**config.mk**
```make
export PLATFORM = asap7
export DESIGN_NAME = controle_bomba_flat
export DESIGN_NICKNAME = d
export VERILOG_FILES = /design/src/rtl/controle_bomba_if.sv /design/src/rtl/controle_bomba.sv /design/src/flat_wrapper.sv
export SDC_FILE = /design/constraint.sdc
export NUM_CORES = 1
export LEC_CHECK = 0
export ABC_AREA = 1
export BUFFER_PORTS_ARGS = -buffer_cell BUFx3_ASAP7_75t_R
export CAP_MARGIN = 20
export CORE_MARGIN = 1.5
export CORE_UTILIZATION = 45
export CORNER = BC
export CTS_CLUSTER_SIZE = 25
export DETAILED_ROUTE_END_ITERATION = 10
export PLACE_DENSITY = 0.74
export SLEW_MARGIN = 20
export SYNTH_ARGS = -nofsm -noshare
export SYNTH_HDL_FRONTEND = slang
export SYNTH_SLANG_ARGS = --single-unit
```
**constraint.sdc**
```tcl
# times in ps, capacitances in fF
create_clock -name clk -period 700 [get_ports clk]
set_input_delay 35 -clock clk [delete_from_list [all_inputs] [get_ports clk]]
set_output_delay 35 -clock clk [all_outputs]
set_load 0.5 [all_outputs]
```
**src/rtl/controle_bomba_if.sv**
```systemverilog
// controle_bomba_if: buttons, comparator verdict and display/LED outputs of the bomb controller
interface controle_bomba_if;
  logic       iniciar;
  logic       enter;
  logic       sinalvitoria;
  logic       start_comparador;
  logic [6:0] tempo_restante;
  logic [2:0] tentativas_rest;
  logic       armada;
  logic       desarmada;
  logic       explodiu;
  logic       erro_pulso;
  modport master (
    output iniciar, enter, sinalvitoria, start_comparador,
    input  tempo_restante, tentativas_rest, armada, desarmada, explodiu, erro_pulso
  );
  modport slave (
    input  iniciar, enter, sinalvitoria, start_comparador,
    output tempo_restante, tentativas_rest, armada, desarmada, explodiu, erro_pulso
  );
endinterface

```
**src/rtl/controle_bomba.sv**
```systemverilog
// controle_bomba: arms the bomb, runs the seconds countdown and resolves comparator verdicts on ENTER
module controle_bomba #(
  parameter int TICK_DIV       = 50_000_000,
  parameter int TEMPO_INICIAL  = 60,
  parameter int MAX_TENTATIVAS = 3,
  parameter int PENALIDADE     = 10
) (
  input logic clk,
  input logic reset,
  controle_bomba_if.slave bus
);
  localparam int CW = $clog2(TICK_DIV);
  typedef enum logic [1:0] {OCIOSO, ARMADA, DESARMADA, EXPLODIDA} estado_t;
  estado_t estado, prox;
  logic [2:0] ini_s, ent_s;
  logic [CW-1:0] cnt, cnt_n;
  logic [6:0] tempo, tempo_n;
  logic [2:0] tent, tent_n;
  logic [7:0] d;
  logic ini_edge, ent_edge, tick, erro_n;
  logic armada_r, desarmada_r, explodiu_r, erro_r;
  assign ini_edge = ini_s[1] & ~ini_s[2];
  assign ent_edge = ent_s[1] & ~ent_s[2];
  assign tick = (estado == ARMADA) && (cnt == CW'(TICK_DIV - 1));
  // signed 8-bit view so a penalty past zero shows up as a negative result
  assign d = {1'b0, tempo} - 8'(PENALIDADE) - {7'd0, tick};
  always_comb begin
    prox = estado;
    tempo_n = tempo;
    tent_n = tent;
    cnt_n = cnt;
    erro_n = 1'b0;
    if (estado == OCIOSO && ini_edge) begin
      prox = ARMADA;
      tempo_n = 7'(TEMPO_INICIAL);
      tent_n = 3'(MAX_TENTATIVAS);
      cnt_n = '0;
    end else if (estado == ARMADA) begin
      cnt_n = tick ? '0 : cnt + CW'(1);
      if (ent_edge && bus.sinalvitoria) begin
        prox = DESARMADA;
      end else if (ent_edge && bus.start_comparador) begin
        tent_n = (tent != 3'd0) ? tent - 3'd1 : 3'd0;
        erro_n = 1'b1;
        tempo_n = d[7] ? 7'd0 : d[6:0];
        prox = (tent_n == 3'd0 || tempo_n == 7'd0) ? EXPLODIDA : ARMADA;
      end else if (tick) begin
        tempo_n = tempo - 7'd1;
        prox = (tempo_n == 7'd0) ? EXPLODIDA : ARMADA;
      end
    end
  end
  always_ff @(posedge clk) begin
    if (reset) begin
      estado <= OCIOSO;
      tempo <= 7'(TEMPO_INICIAL);
      tent <= 3'(MAX_TENTATIVAS);
      cnt <= '0;
      ini_s <= '0;
      ent_s <= '0;
      armada_r <= 1'b0;
      desarmada_r <= 1'b0;
      explodiu_r <= 1'b0;
      erro_r <= 1'b0;
    end else begin
      estado <= prox;
      tempo <= tempo_n;
      tent <= tent_n;
      cnt <= cnt_n;
      ini_s <= {ini_s[1:0], bus.iniciar};
      ent_s <= {ent_s[1:0], bus.enter};
      armada_r <= prox == ARMADA;
      desarmada_r <= prox == DESARMADA;
      explodiu_r <= prox == EXPLODIDA;
      erro_r <= erro_n;
    end
  end
  assign bus.tempo_restante = tempo;
  assign bus.tentativas_rest = tent;
  assign bus.armada = armada_r;
  assign bus.desarmada = desarmada_r;
  assign bus.explodiu = explodiu_r;
  assign bus.erro_pulso = erro_r;
endmodule
```
**src/flat_wrapper.sv**
```systemverilog
// flat-port wrapper written by rule: the top's interface ports become plain ports
module controle_bomba_flat 
#(
  parameter int TICK_DIV       = 50_000_000,
  parameter int TEMPO_INICIAL  = 60,
  parameter int MAX_TENTATIVAS = 3,
  parameter int PENALIDADE     = 10
)
  (clk, reset, bus_iniciar, bus_enter, bus_sinalvitoria, bus_start_comparador, bus_tempo_restante, bus_tentativas_rest, bus_armada, bus_desarmada, bus_explodiu, bus_erro_pulso);
  controle_bomba_if bus_i ();
  input logic clk;
  input logic reset;
  input wire logic [$bits(bus_i.iniciar)-1:0] bus_iniciar;
  input wire logic [$bits(bus_i.enter)-1:0] bus_enter;
  input wire logic [$bits(bus_i.sinalvitoria)-1:0] bus_sinalvitoria;
  input wire logic [$bits(bus_i.start_comparador)-1:0] bus_start_comparador;
  output wire logic [$bits(bus_i.tempo_restante)-1:0] bus_tempo_restante;
  output wire logic [$bits(bus_i.tentativas_rest)-1:0] bus_tentativas_rest;
  output wire logic [$bits(bus_i.armada)-1:0] bus_armada;
  output wire logic [$bits(bus_i.desarmada)-1:0] bus_desarmada;
  output wire logic [$bits(bus_i.explodiu)-1:0] bus_explodiu;
  output wire logic [$bits(bus_i.erro_pulso)-1:0] bus_erro_pulso;
  assign bus_i.iniciar = bus_iniciar;
  assign bus_i.enter = bus_enter;
  assign bus_i.sinalvitoria = bus_sinalvitoria;
  assign bus_i.start_comparador = bus_start_comparador;
  assign bus_tempo_restante = bus_i.tempo_restante;
  assign bus_tentativas_rest = bus_i.tentativas_rest;
  assign bus_armada = bus_i.armada;
  assign bus_desarmada = bus_i.desarmada;
  assign bus_explodiu = bus_i.explodiu;
  assign bus_erro_pulso = bus_i.erro_pulso;
  controle_bomba #(.TICK_DIV(TICK_DIV), .TEMPO_INICIAL(TEMPO_INICIAL), .MAX_TENTATIVAS(MAX_TENTATIVAS), .PENALIDADE(PENALIDADE)) u_core (.clk(clk), .reset(reset), .bus(bus_i));
endmodule
```
### Word-level counts from Yosys, hierarchy flattened

Cells that the tools add are included.

* $add $sub $neg: 5
* equal/unequal tests: 5
* multiplexer cells: 13
* bitwise operators: 6
* reductions and logical operators: 15

Operator list (count)
* adder 26 x 1 -> 26 bit (second input constant): 1
* equality test 26 bit (second input constant): 1
* two-way mux 26 bit: 1
* two-way mux 7 bit: 3
* logical NOT 7 bit: 2
* two-way mux 2 bit: 7
* subtractor 7 x 4 -> 8 bit (second input constant): 1
* subtractor 8 x 1 -> 8 bit: 1
* subtractor 7 x 1 -> 7 bit (second input constant): 1
* AND reduction 3 bit: 2
* equality test 2 x 1 -> 1 bit (second input constant): 2
* equality test 2 bit (second input constant): 2
* logical AND 1 bit: 4
* inverter 1 bit: 4
* OR reduction 4 bit: 1
* logical NOT 3 bit: 1
* two-way mux 3 bit: 1
* nonzero test 3 bit: 1
* subtractor 3 x 1 -> 3 bit (second input constant): 1
* bitwise AND 1 bit: 2
* logical NOT 2 bit: 1
* nonzero test 2 bit: 1
* OR reduction 2 bit: 1
* logical OR 1 bit: 1
* two-way mux 1 bit: 1

* register bits: 48
* logic and storage cells: 54

### Longest topological paths before layout

Gate-level depths: netlist of run 1.

* depth after elaboration: 12
* gate-level depth with buffers: 13
* gate-level depth less buffers: 13

### Worst setup path before layout of run 1

No wires, ideal clock.

* path kind: reg-to-reg
* from: register u_core.estado[1]
* to: register u_core.tempo[0] (netlist: u_core.bus.tempo_restante[0])
* library setup time: 15.0 ps
* data arrival time: 231.7 ps
* required time: 685.0 ps
* setup slack: 453.3 ps
* stages on the path, launching flop included: 13
* buffers on the path: 0
* clock period less this slack: 246.7 ps
* path through: DFFHQNx1 INVx4 NOR2x2 NAND2x2 NOR3x2 NAND3x1 AOI21x1 OAI21x1 INVx3 NAND2x2 AND2x4 OA21x2 OA21x2

* longest elaborated chain between the ends: 5

Ends and longest elaborated chain
* start: declaration: RTL line controle_bomba.sv:14 `estado_t estado, prox;`
* start signal: assignment: RTL line controle_bomba.sv:66 `estado <= prox;`
* equality test 2 x 1 -> 1 bit: RTL line controle_bomba.sv:24, controle_bomba.sv:38
* logical AND 1 bit: RTL line controle_bomba.sv:24 `assign tick = (estado == ARMADA) && (cnt == CW'(TICK_DIV - 1));`
* subtractor 8 x 1 -> 8 bit: RTL line controle_bomba.sv:26 `assign d = {1'b0, tempo} - 8'(PENALIDADE) - {7'd0, tick};`
* two-way mux 7 bit: RTL line controle_bomba.sv:45 `tempo_n = d[7] ? 7'd0 : d[6:0];`
* two-way mux 7 bit: RTL line controle_bomba.sv:42 `end else if (ent_edge && bus.start_comparador) begin`
* end signal: assignment: RTL line controle_bomba.sv:56 `tempo <= 7'(TEMPO_INICIAL);`
* end signal: assignment: RTL line controle_bomba.sv:67 `tempo <= tempo_n;`
* end: declaration: RTL line controle_bomba.sv:17 `logic [6:0] tempo, tempo_n;`

Several ways; a longest one is shown, not always the timed one.
A chain may end at the register's enable or synchronous reset.

### Worst setup path after layout of run 1

Same ends and word-level chain as after synthesis.

==> results of run 1 <==
-- tightest hold or removal path, stage by stage --
cell	delay (ps)
BUFx2	10
BUFx3	11
AND2x2	12
-- cell usage after synthesis, types with 3 or more instances --
cell type  instances
AND2x2            24
AND3x1            27
AND4x1             3
AO21x1            32
AOI21x1           14
BUFx2              6
DFFHQNx1          48
INVx1             58
INVx2              4
NAND2x1           40
NAND3x1            6
NOR2x1            41
NOR2x2             3
NOR3x1             3
OA211x2            4
OA21x2            10
OAI21x1            5
OR2x2              3
OR4x1             12
XOR2x2             6
-- cell families (layout without fill, tap and decap cells) --
| family | after synthesis | in the layout |
|---|---|---|
| compound gates | 67 | 67 |
| xor+xnor | 6 | 6 |
| buf+inv | 73 | 94 |
| flops | 48 | 48 |
| simple gates | 169 | 169 |
-- metrics by stage --
stage / hold slack [ps] / power (mW) / instance area, sq um / worst slack, ps
finish: 10.2 / 0.167 / 45.7 / 435
global route: 8.66 / 0.171 / 45.7 / 425
CTS: 9.61 / 0.168 / 45.7 / 436
detailed placement: 33.0 / 0.119 / 44.8 / 437
global placement: 33.1 / 0.119 / 44.8 / 442
floorplan: 32.7 / 0.117 / 41.9 / 453
-- routing by layer --
| layer | GRT usage (%) | vias to the layer above | share of wire [%] | wire (microns) |
|---|---|---|---|---|
| M3 | 10.5 | 92 | 48 | 319 |
| M1 | - | 1201 | - | - |
| M7 | 0 | - | 0 | 0 |
| M2 | 12.7 | 1499 | 45 | 302 |
| M5 | 1.58 | 0 | 2.8 | 19 |
| M6 | 0 | 0 | 0 | 0 |
| M4 | 0.977 | 21 | 4.0 | 27 |
-- power breakdown --
part	switching, mW	total (mW)	internal (mW)
clock	0.0382	0.0517	0.0135
sequential	0.000797	0.105	0.104
combinational	0.00635	0.0104	0.00407
-- registers in the layout, summed over array words and instances, names as in the netlist --
signal	cells
u_core.cnt	26
u_core.bus.armada	1
u_core.bus.tentativas_rest	3
u_core.ini_s	3
u_core.ent_s	3
u_core.estado	2
u_core.bus.explodiu	1
u_core.bus.erro_pulso	1
u_core.bus.desarmada	1
u_core.bus.tempo_restante	7
-- final timing paths --
check / start / endpoint / slack [ps] / depth (start not counted)
hold reg to reg: u_core.ent_s[0] / u_core.ent_s[1] / 34 / 1
setup reg to reg: u_core.estado[1] / u_core.bus.tempo_restante[0] / 435 / 12
hold / removal: bus_iniciar / u_core.ini_s[0] / 10 / 3
setup / recovery: u_core.estado[1] / u_core.bus.tempo_restante[0] / 435 / 12
-- cell type report --
cell class              count  area share (%)
flip-flops and latches     48            30.6
inverters                  64            6.41
repair buffers             22            4.12
clock buffers               5           0.798
clock inverters             3           0.606
multi-input cells         242            53.0
well taps                  70            4.47
==> key figures, run 1 <==
Run status
  • Run status: complete, no violations

Routing
  • Vias per cell: 6.20
  • DRT Pass-1 Iters: 4
  • DR DRC count: 0
  • Vias: 2,813
  • DRT antenna net count: 0
  • Avg WL per Cell: 1.47 microns
  • Post-Route WL: 668 microns
  • Iter 0 DRT Violations: 72

GRT
  • GR Overflow Total: 0
  • Vias in the first global route: 2,678
  • First-pass GRT wire length: 1.18 mm
  • Largest net degree at the start of global routing: 19
  • Total GRT Usage: 5.31%

Hold path
  • HP Class: input pin to flop

Synth
  • XOR/XNOR share of the synthesized area: 2.30%
  • Post-synth ARST share: 0%
  • Main synth FF type: DFFHQNx1
  • Post-synthesis simple-gate area fraction: 39.1%
  • Yosys top cell area share: 33.4%
  • Synth area leaders: DFFHQNx1, NOR2x1, NAND2x1
  • Yosys top cell by area: DFFHQNx1
  • Yosys cell types: 32
  • Main combinational cell family by area after synthesis: simple AND/OR/NAND/NOR gates
  • Post-synthesis sequential area ratio: 33.4%
  • Yosys reg bits: 48
  • Avg Cell Area, Syn: 0.115 sq um
  • Cells after Synth: 363
  • Post-synthesis compound-gate area fraction: 16.3%
  • Post-Synthesis Cell Area: 41.9 sq um
  • Adder-cell share of the synthesized area: 0%
  • Mapped Nets: 369
  • Yosys warning total: 1

Power and ir drop
  • Leak pwr: 28.7 nW
  • Worst IR Drop VDD: 1.40 mV
  • P per Cell Area: 3650 mW/mm^2

Placement
  • IO Port Bufs: 19
  • GP Congestion: 0.530
  • Detail Placement HPWL: 521 microns
  • Cell Count Post-Placement: 443

Clock tree
  • Clk sinks: 48
  • Htree depth: 2
  • Clk slew on worst S/H paths: 37 ps
  • CTS tree: built
  • Worst skew pair latency: 44 ps
  • Hold_buf cts: 3
  • Post-CTS sizing: 0
  • CTS Buf Count: 5
  • Post-CTS setup buffers: 0
  • Clk buf depth: 2
  • Clock Tree Root: BUFx2

Finish
  • Fillers: 481
  • Final core occ: 50.3%
  • Final Instance Count excl. Fillers: 454
  • Area occupied by multi-input gates: 24.2 sq um
  • Share of cells above drive strength 1: 23.7%
  • Commonest non-fill, non-tap cells in the layout: INVx1, DFFHQNx1, NOR2x1
  • Area Growth Syn to Fin: 9.01%
  • Nets: 389
  • Commonest non-fill, non-tap cell in the layout: INVx1
  • Ant diodes: 0
  • Register Area: 14.0 sq um

Critical path
  • Critical path class: flop to flop
  • Crit-path leading delay family: simple AND/OR/NAND/NOR gates
  • Crit Path Max Fanout: 9
  • CP max stage cell: DFFHQNx1
  • Worst path required time: 737 ps
  • Worst-path cell chain: INVx4 -> NOR2x2 -> NAND2x2 -> NOR3x2 -> NAND3x1 -> AOI21x1 -> OAI21x1 -> INVx3 -> NAND2x2 -> AND2x4 -> OA21x2 -> OA21x2
  • Startpoint Class: flop
  • Critical path buffers and inverters: 2
  • Crit path arrival time: 301 ps
  • Crit path largest cell delay: 58 ps
  • CP Capture Type: flop

Flow run
  • Max_cap viols: 0

Die
  • Die area: 160 sq um
  • Die height: 12.7 microns
  • # IOs: 20
  • Initial Util: 46.1%
  • Core Area: 90.8 sq um
  • Die width: 12.7 microns
  • Cell Rows: 35

STA
  • Clock Skews: 4.86 ps
  • Final period utilization: 37.8%
  • Final Critical Period: 265 ps
  • Slew @ Worst Pin: 90.7 ps
  • Max transition margin: 71.7%
  • Fin. Hold Viols: 0
  • Final setup fails: 0
  • Fmax achieved: 3780 MHz
  • Total negative setup slack: 0 ps
  • Final Max Tran Viols: 0
  • RSZ-0062 raised after global routing: false
No activity file was read; power rests on OpenSTA's default activity.
==> run 2: changes to the inputs <==
- ABC_AREA: 1 -> 0
- clock period: 700 -> 260 ps (I/O delays scaled with it)
==> key figures, run 2 <==
Run status
  • Run status: complete, no violations (unchanged)

Critical path
  • Crit-path leading delay family: simple AND/OR/NAND/NOR gates (unchanged)
  • Critical path buffers and inverters: 0 (was 2)
  • Crit Path Max Fanout: 4 (was 9)
  • Reg2reg start: u_core.estado[0] (was u_core.estado[1])
  • Worst-path cell chain: OR2x6 -> OR5x1 -> OR4x2 -> OR5x1 -> OR4x2 -> NAND2x1 -> AND3x2 (was INVx4 -> NOR2x2 -> NAND2x2 -> NOR3x2 -> NAND3x1 -> AOI21x1 -> OAI21x1 -> INVx3 -> NAND2x2 -> AND2x4 -> OA21x2 -> OA21x2)
  • R2r endpoint: u_core.cnt[25] (was u_core.bus.tempo_restante[0])
  • Startpoint Class: flop (unchanged)
  • Worst path required time: 294 ps (was 737 ps)
  • Crit path arrival time: 286 ps (was 301 ps)
  • CP max stage cell: DFFHQNx1 (unchanged)
  • R2R cell count: 7 (was 12)
  • Crit path largest cell delay: 44 ps (was 58 ps)
  • R2R setup slack: 8 ps (was 435 ps)
  • CP Capture Type: flop (unchanged)
  • Critical path class: flop to flop (unchanged)

Finish
  • Commonest non-fill, non-tap cell in the layout: DFFHQNx1 (was INVx1)
  • Reg with most FFs: u_core.cnt (unchanged)
  • Largest register FFs: 26 (unchanged)
  • Area occupied by multi-input gates: 20.4 sq um (was 24.2 sq um)
  • Fillers: 433 (was 481)
  • Area Growth Syn to Fin: 16.8% (was 9.01%)
  • Nets: 349 (was 389)
  • Ant diodes: 0 (unchanged)
  • Final core occ: 53.5% (was 50.3%)
  • Register Area: 14.0 sq um (unchanged)
  • Commonest non-fill, non-tap cells in the layout: DFFHQNx1, BUFx3, AND3x1 (was INVx1, DFFHQNx1, NOR2x1)
  • Final Instance Count excl. Fillers: 410 (was 454)
  • Share of cells above drive strength 1: 35.5% (was 23.7%)

Die
  • Initial Util: 45.8% (was 46.1%)
  • # IOs: 20 (unchanged)
  • Core Area: 80.4 sq um (was 90.8 sq um)
  • Die area: 145 sq um (was 160 sq um)
  • Die width: 12.0 microns (was 12.7 microns)
  • Cell Rows: 33 (was 35)
  • Die height: 12.0 microns (was 12.7 microns)

STA
  • Final setup fails: 0 (unchanged)
  • Final Critical Period: 252 ps (was 265 ps)
  • Max transition margin: 81.7% (was 71.7%)
  • Fmax achieved: 3960 MHz (was 3780 MHz)
  • Total negative setup slack: 0 ps (unchanged)
  • Slew @ Worst Pin: 58.4 ps (was 90.7 ps)
  • Final period utilization: 97.0% (was 37.8%)
  • RSZ-0062 raised after global routing: false (unchanged)
  • Clock Skews: 4.41 ps (was 4.86 ps)
  • Final Max Tran Viols: 0 (unchanged)
  • Fin. Hold Viols: 0 (unchanged)

Routing
  • Vias: 2,659 (was 2,813)
  • Avg WL per Cell: 1.56 microns (was 1.47 microns)
  • Iter 0 DRT Violations: 54 (was 72)
  • DRT antenna net count: 0 (unchanged)
  • Vias per cell: 6.49 (was 6.20)
  • M3 WL post-DR: 322 microns (was 319 microns)
  • M4 WL: 40 microns (was 27 microns)
  • Post-Route WL: 638 microns (was 668 microns)
  • M2 WL: 259 microns (was 302 microns)
  • DRT Pass-1 Iters: 4 (unchanged)
  • DR DRC count: 0 (unchanged)

Synth
  • Yosys top cell area share: 38.0% (was 33.4%)
  • Yosys top cell by area: DFFHQNx1 (unchanged)
  • Yosys reg bits: 48 (unchanged)
  • Count leader, synth: DFFHQNx1 (was INVx1)
  • Cells after Synth: 295 (was 363)
  • Most instantiated cells after synthesis: DFFHQNx1, AND3x1, INVx1, NAND2x1, AO21x1 (was INVx1, DFFHQNx1, NOR2x1, NAND2x1, AO21x1)
  • Post-Synthesis Cell Area: 36.8 sq um (was 41.9 sq um)
  • Mapped Nets: 301 (was 369)
  • Synth area leaders: DFFHQNx1, AND3x1, NAND2x1 (was DFFHQNx1, NOR2x1, NAND2x1)
  • Yosys cell types: 31 (was 32)
  • Post-synthesis sequential area ratio: 38.0% (was 33.4%)
  • Avg Cell Area, Syn: 0.125 sq um (was 0.115 sq um)
  • Main synth FF type: DFFHQNx1 (unchanged)
  • Post-synth ARST share: 0% (unchanged)
  • Yosys warning total: 1 (unchanged)

GRT
  • Grt M2 use: 12.2% (was 12.7%)
  • Routing usage on M3: 11.2% (was 10.5%)
  • Most Crowded Layer GR: M2 (unchanged)
  • GR Overflow Total: 0 (unchanged)
  • Vias in the first global route: 2,508 (was 2,678)
  • Total GRT Usage: 5.46% (was 5.31%)
  • M4 Use GR: 1.54% (was 0.977%)
  • First-pass GRT wire length: 1.09 mm (was 1.18 mm)
  • Largest net degree at the start of global routing: 19 (unchanged)

Placement
  • Detail Placement HPWL: 475 microns (was 521 microns)
  • Cell Count Post-Placement: 396 (was 443)
  • IO Port Bufs: 19 (unchanged)
  • GP Congestion: 0.527 (was 0.530)

Power and ir drop
  • Leak pwr: 31.1 nW (was 28.7 nW)
  • Sw frac: 24.3% (was 27.2%)
  • Worst IR Drop VDD: 2.30 mV (was 1.40 mV)
  • Gate power share: 6.1% (was 6.3%)
  • Share of total power in the clock network: 31.0% (about the same)
  • Internal power: 0.338 mW (was 0.121 mW)
  • P per Cell Area: 10,400 mW/mm^2 (was 3650 mW/mm^2)
  • Sequential fraction of design power: 62.9% (was 62.8%)
  • Net Sw Power: 0.109 mW (was 0.0453 mW)

Clock tree
  • Clk sinks: 48 (unchanged)
  • Clk buf depth: 2 (unchanged)
  • Post-CTS setup buffers: 0 (unchanged)
  • CTS Buf Count: 5 (unchanged)
  • CTS tree: built (unchanged)
  • Worst skew pair latency: 42 ps (was 44 ps)
  • Clock Tree Root: BUFx2 (unchanged)
  • Htree depth: 2 (unchanged)
  • Clk slew on worst S/H paths: 32 ps (was 37 ps)

Flow run
  • Max_cap viols: 0 (unchanged)

Hold path
  • HP Class: input pin to flop (unchanged)
  • Hold Crit Endpoint: u_core.ini_s[0] (unchanged)
  • Hold depth: 4 (was 3)
  • Hold Crit Start: bus_iniciar (unchanged)
==> run 2: final cells by class <==
class                      instances  area share [%]
multi-input combinational        202            47.4
sequential                        48            32.5
timing repair buffer              53            10.7
tap                               66            4.47
inverter                          33            3.36
clock buffer                       7            1.39
clock inverter                     1           0.169
==> run 2: repair_timing <==
action                                 CTS  global route
gates resized for setup                  0             0
endpoints found under the hold margin   10             0
hold buffers                             6             0
==> run 2: routing by layer <==
| metal | vias to the layer above | share of wire, % |
|---|---|---|
| M7 | - | 0 |
| M6 | 0 | 0 |
| M5 | 0 | 2.2 |
| M4 | 16 | 6.3 |
| M3 | 115 | 50 |
| M2 | 1406 | 41 |
| M1 | 1122 | - |
==> run 2: how the worst max path moves through the flow <==
stage | startpoint | to | slack [ps] | depth (start not counted)
after global placement | u_core.estado[0] | u_core.cnt[25] | 10 | 7
after detailed placement | u_core.estado[0] | u_core.cnt[25] | 9 | 7
after floorplan | u_core.estado[0] | u_core.cnt[25] | -21 | 9
after CTS | u_core.estado[0] | u_core.cnt[25] | 8 | 7
after global routing | u_core.estado[0] | u_core.cnt[25] | 3 | 7
final | u_core.estado[0] | u_core.cnt[25] | 8 | 7
==> run 2: metrics by stage <==
step / cell area (sq um) / setup slack [ps] / hold slack (ps) / power [mW]
after floorplan: 36.8 / -20.8 / 15.2 / 0.312
after global placement: 41.9 / 9.90 / 26.0 / 0.317
after detailed placement: 41.9 / 8.58 / 26.1 / 0.318
after CTS: 43.0 / 8.16 / 2.06 / 0.449
after global routing: 43.0 / 3.22 / 1.79 / 0.456
final: 43.0 / 7.68 / 2.66 / 0.447
==> run 2: power groups by stage <==
stage | sequential, mW | combinational [mW] | clock [mW]
6_report | 0.281 | 0.0274 | 0.138
5_1_grt | 0.281 | 0.0288 | 0.146
4_1_cts | 0.281 | 0.0275 | 0.140
3_5_place_dp | 0.292 | 0.0254 | 0
3_3_place_gp | 0.292 | 0.0253 | 0
2_1_floorplan | 0.292 | 0.0195 | 0
==> run 2: worst min-delay path, cell delays in order <==
cell    delay (ps)
BUFx2           10
BUFx3           11
BUFx2           12
AND2x2          12
==> run 2: cells by family (layout without fill, tap and decap cells) <==
logic type,after synthesis,after routing,synth area share (%)
and+or+nand+nor,136,136,34.7
AOI/OAI and AO/OA,60,60,17.9
buffers and inverters,45,94,6.73
xor gates and xnor gates,6,6,2.61
DFF,48,48,38.0
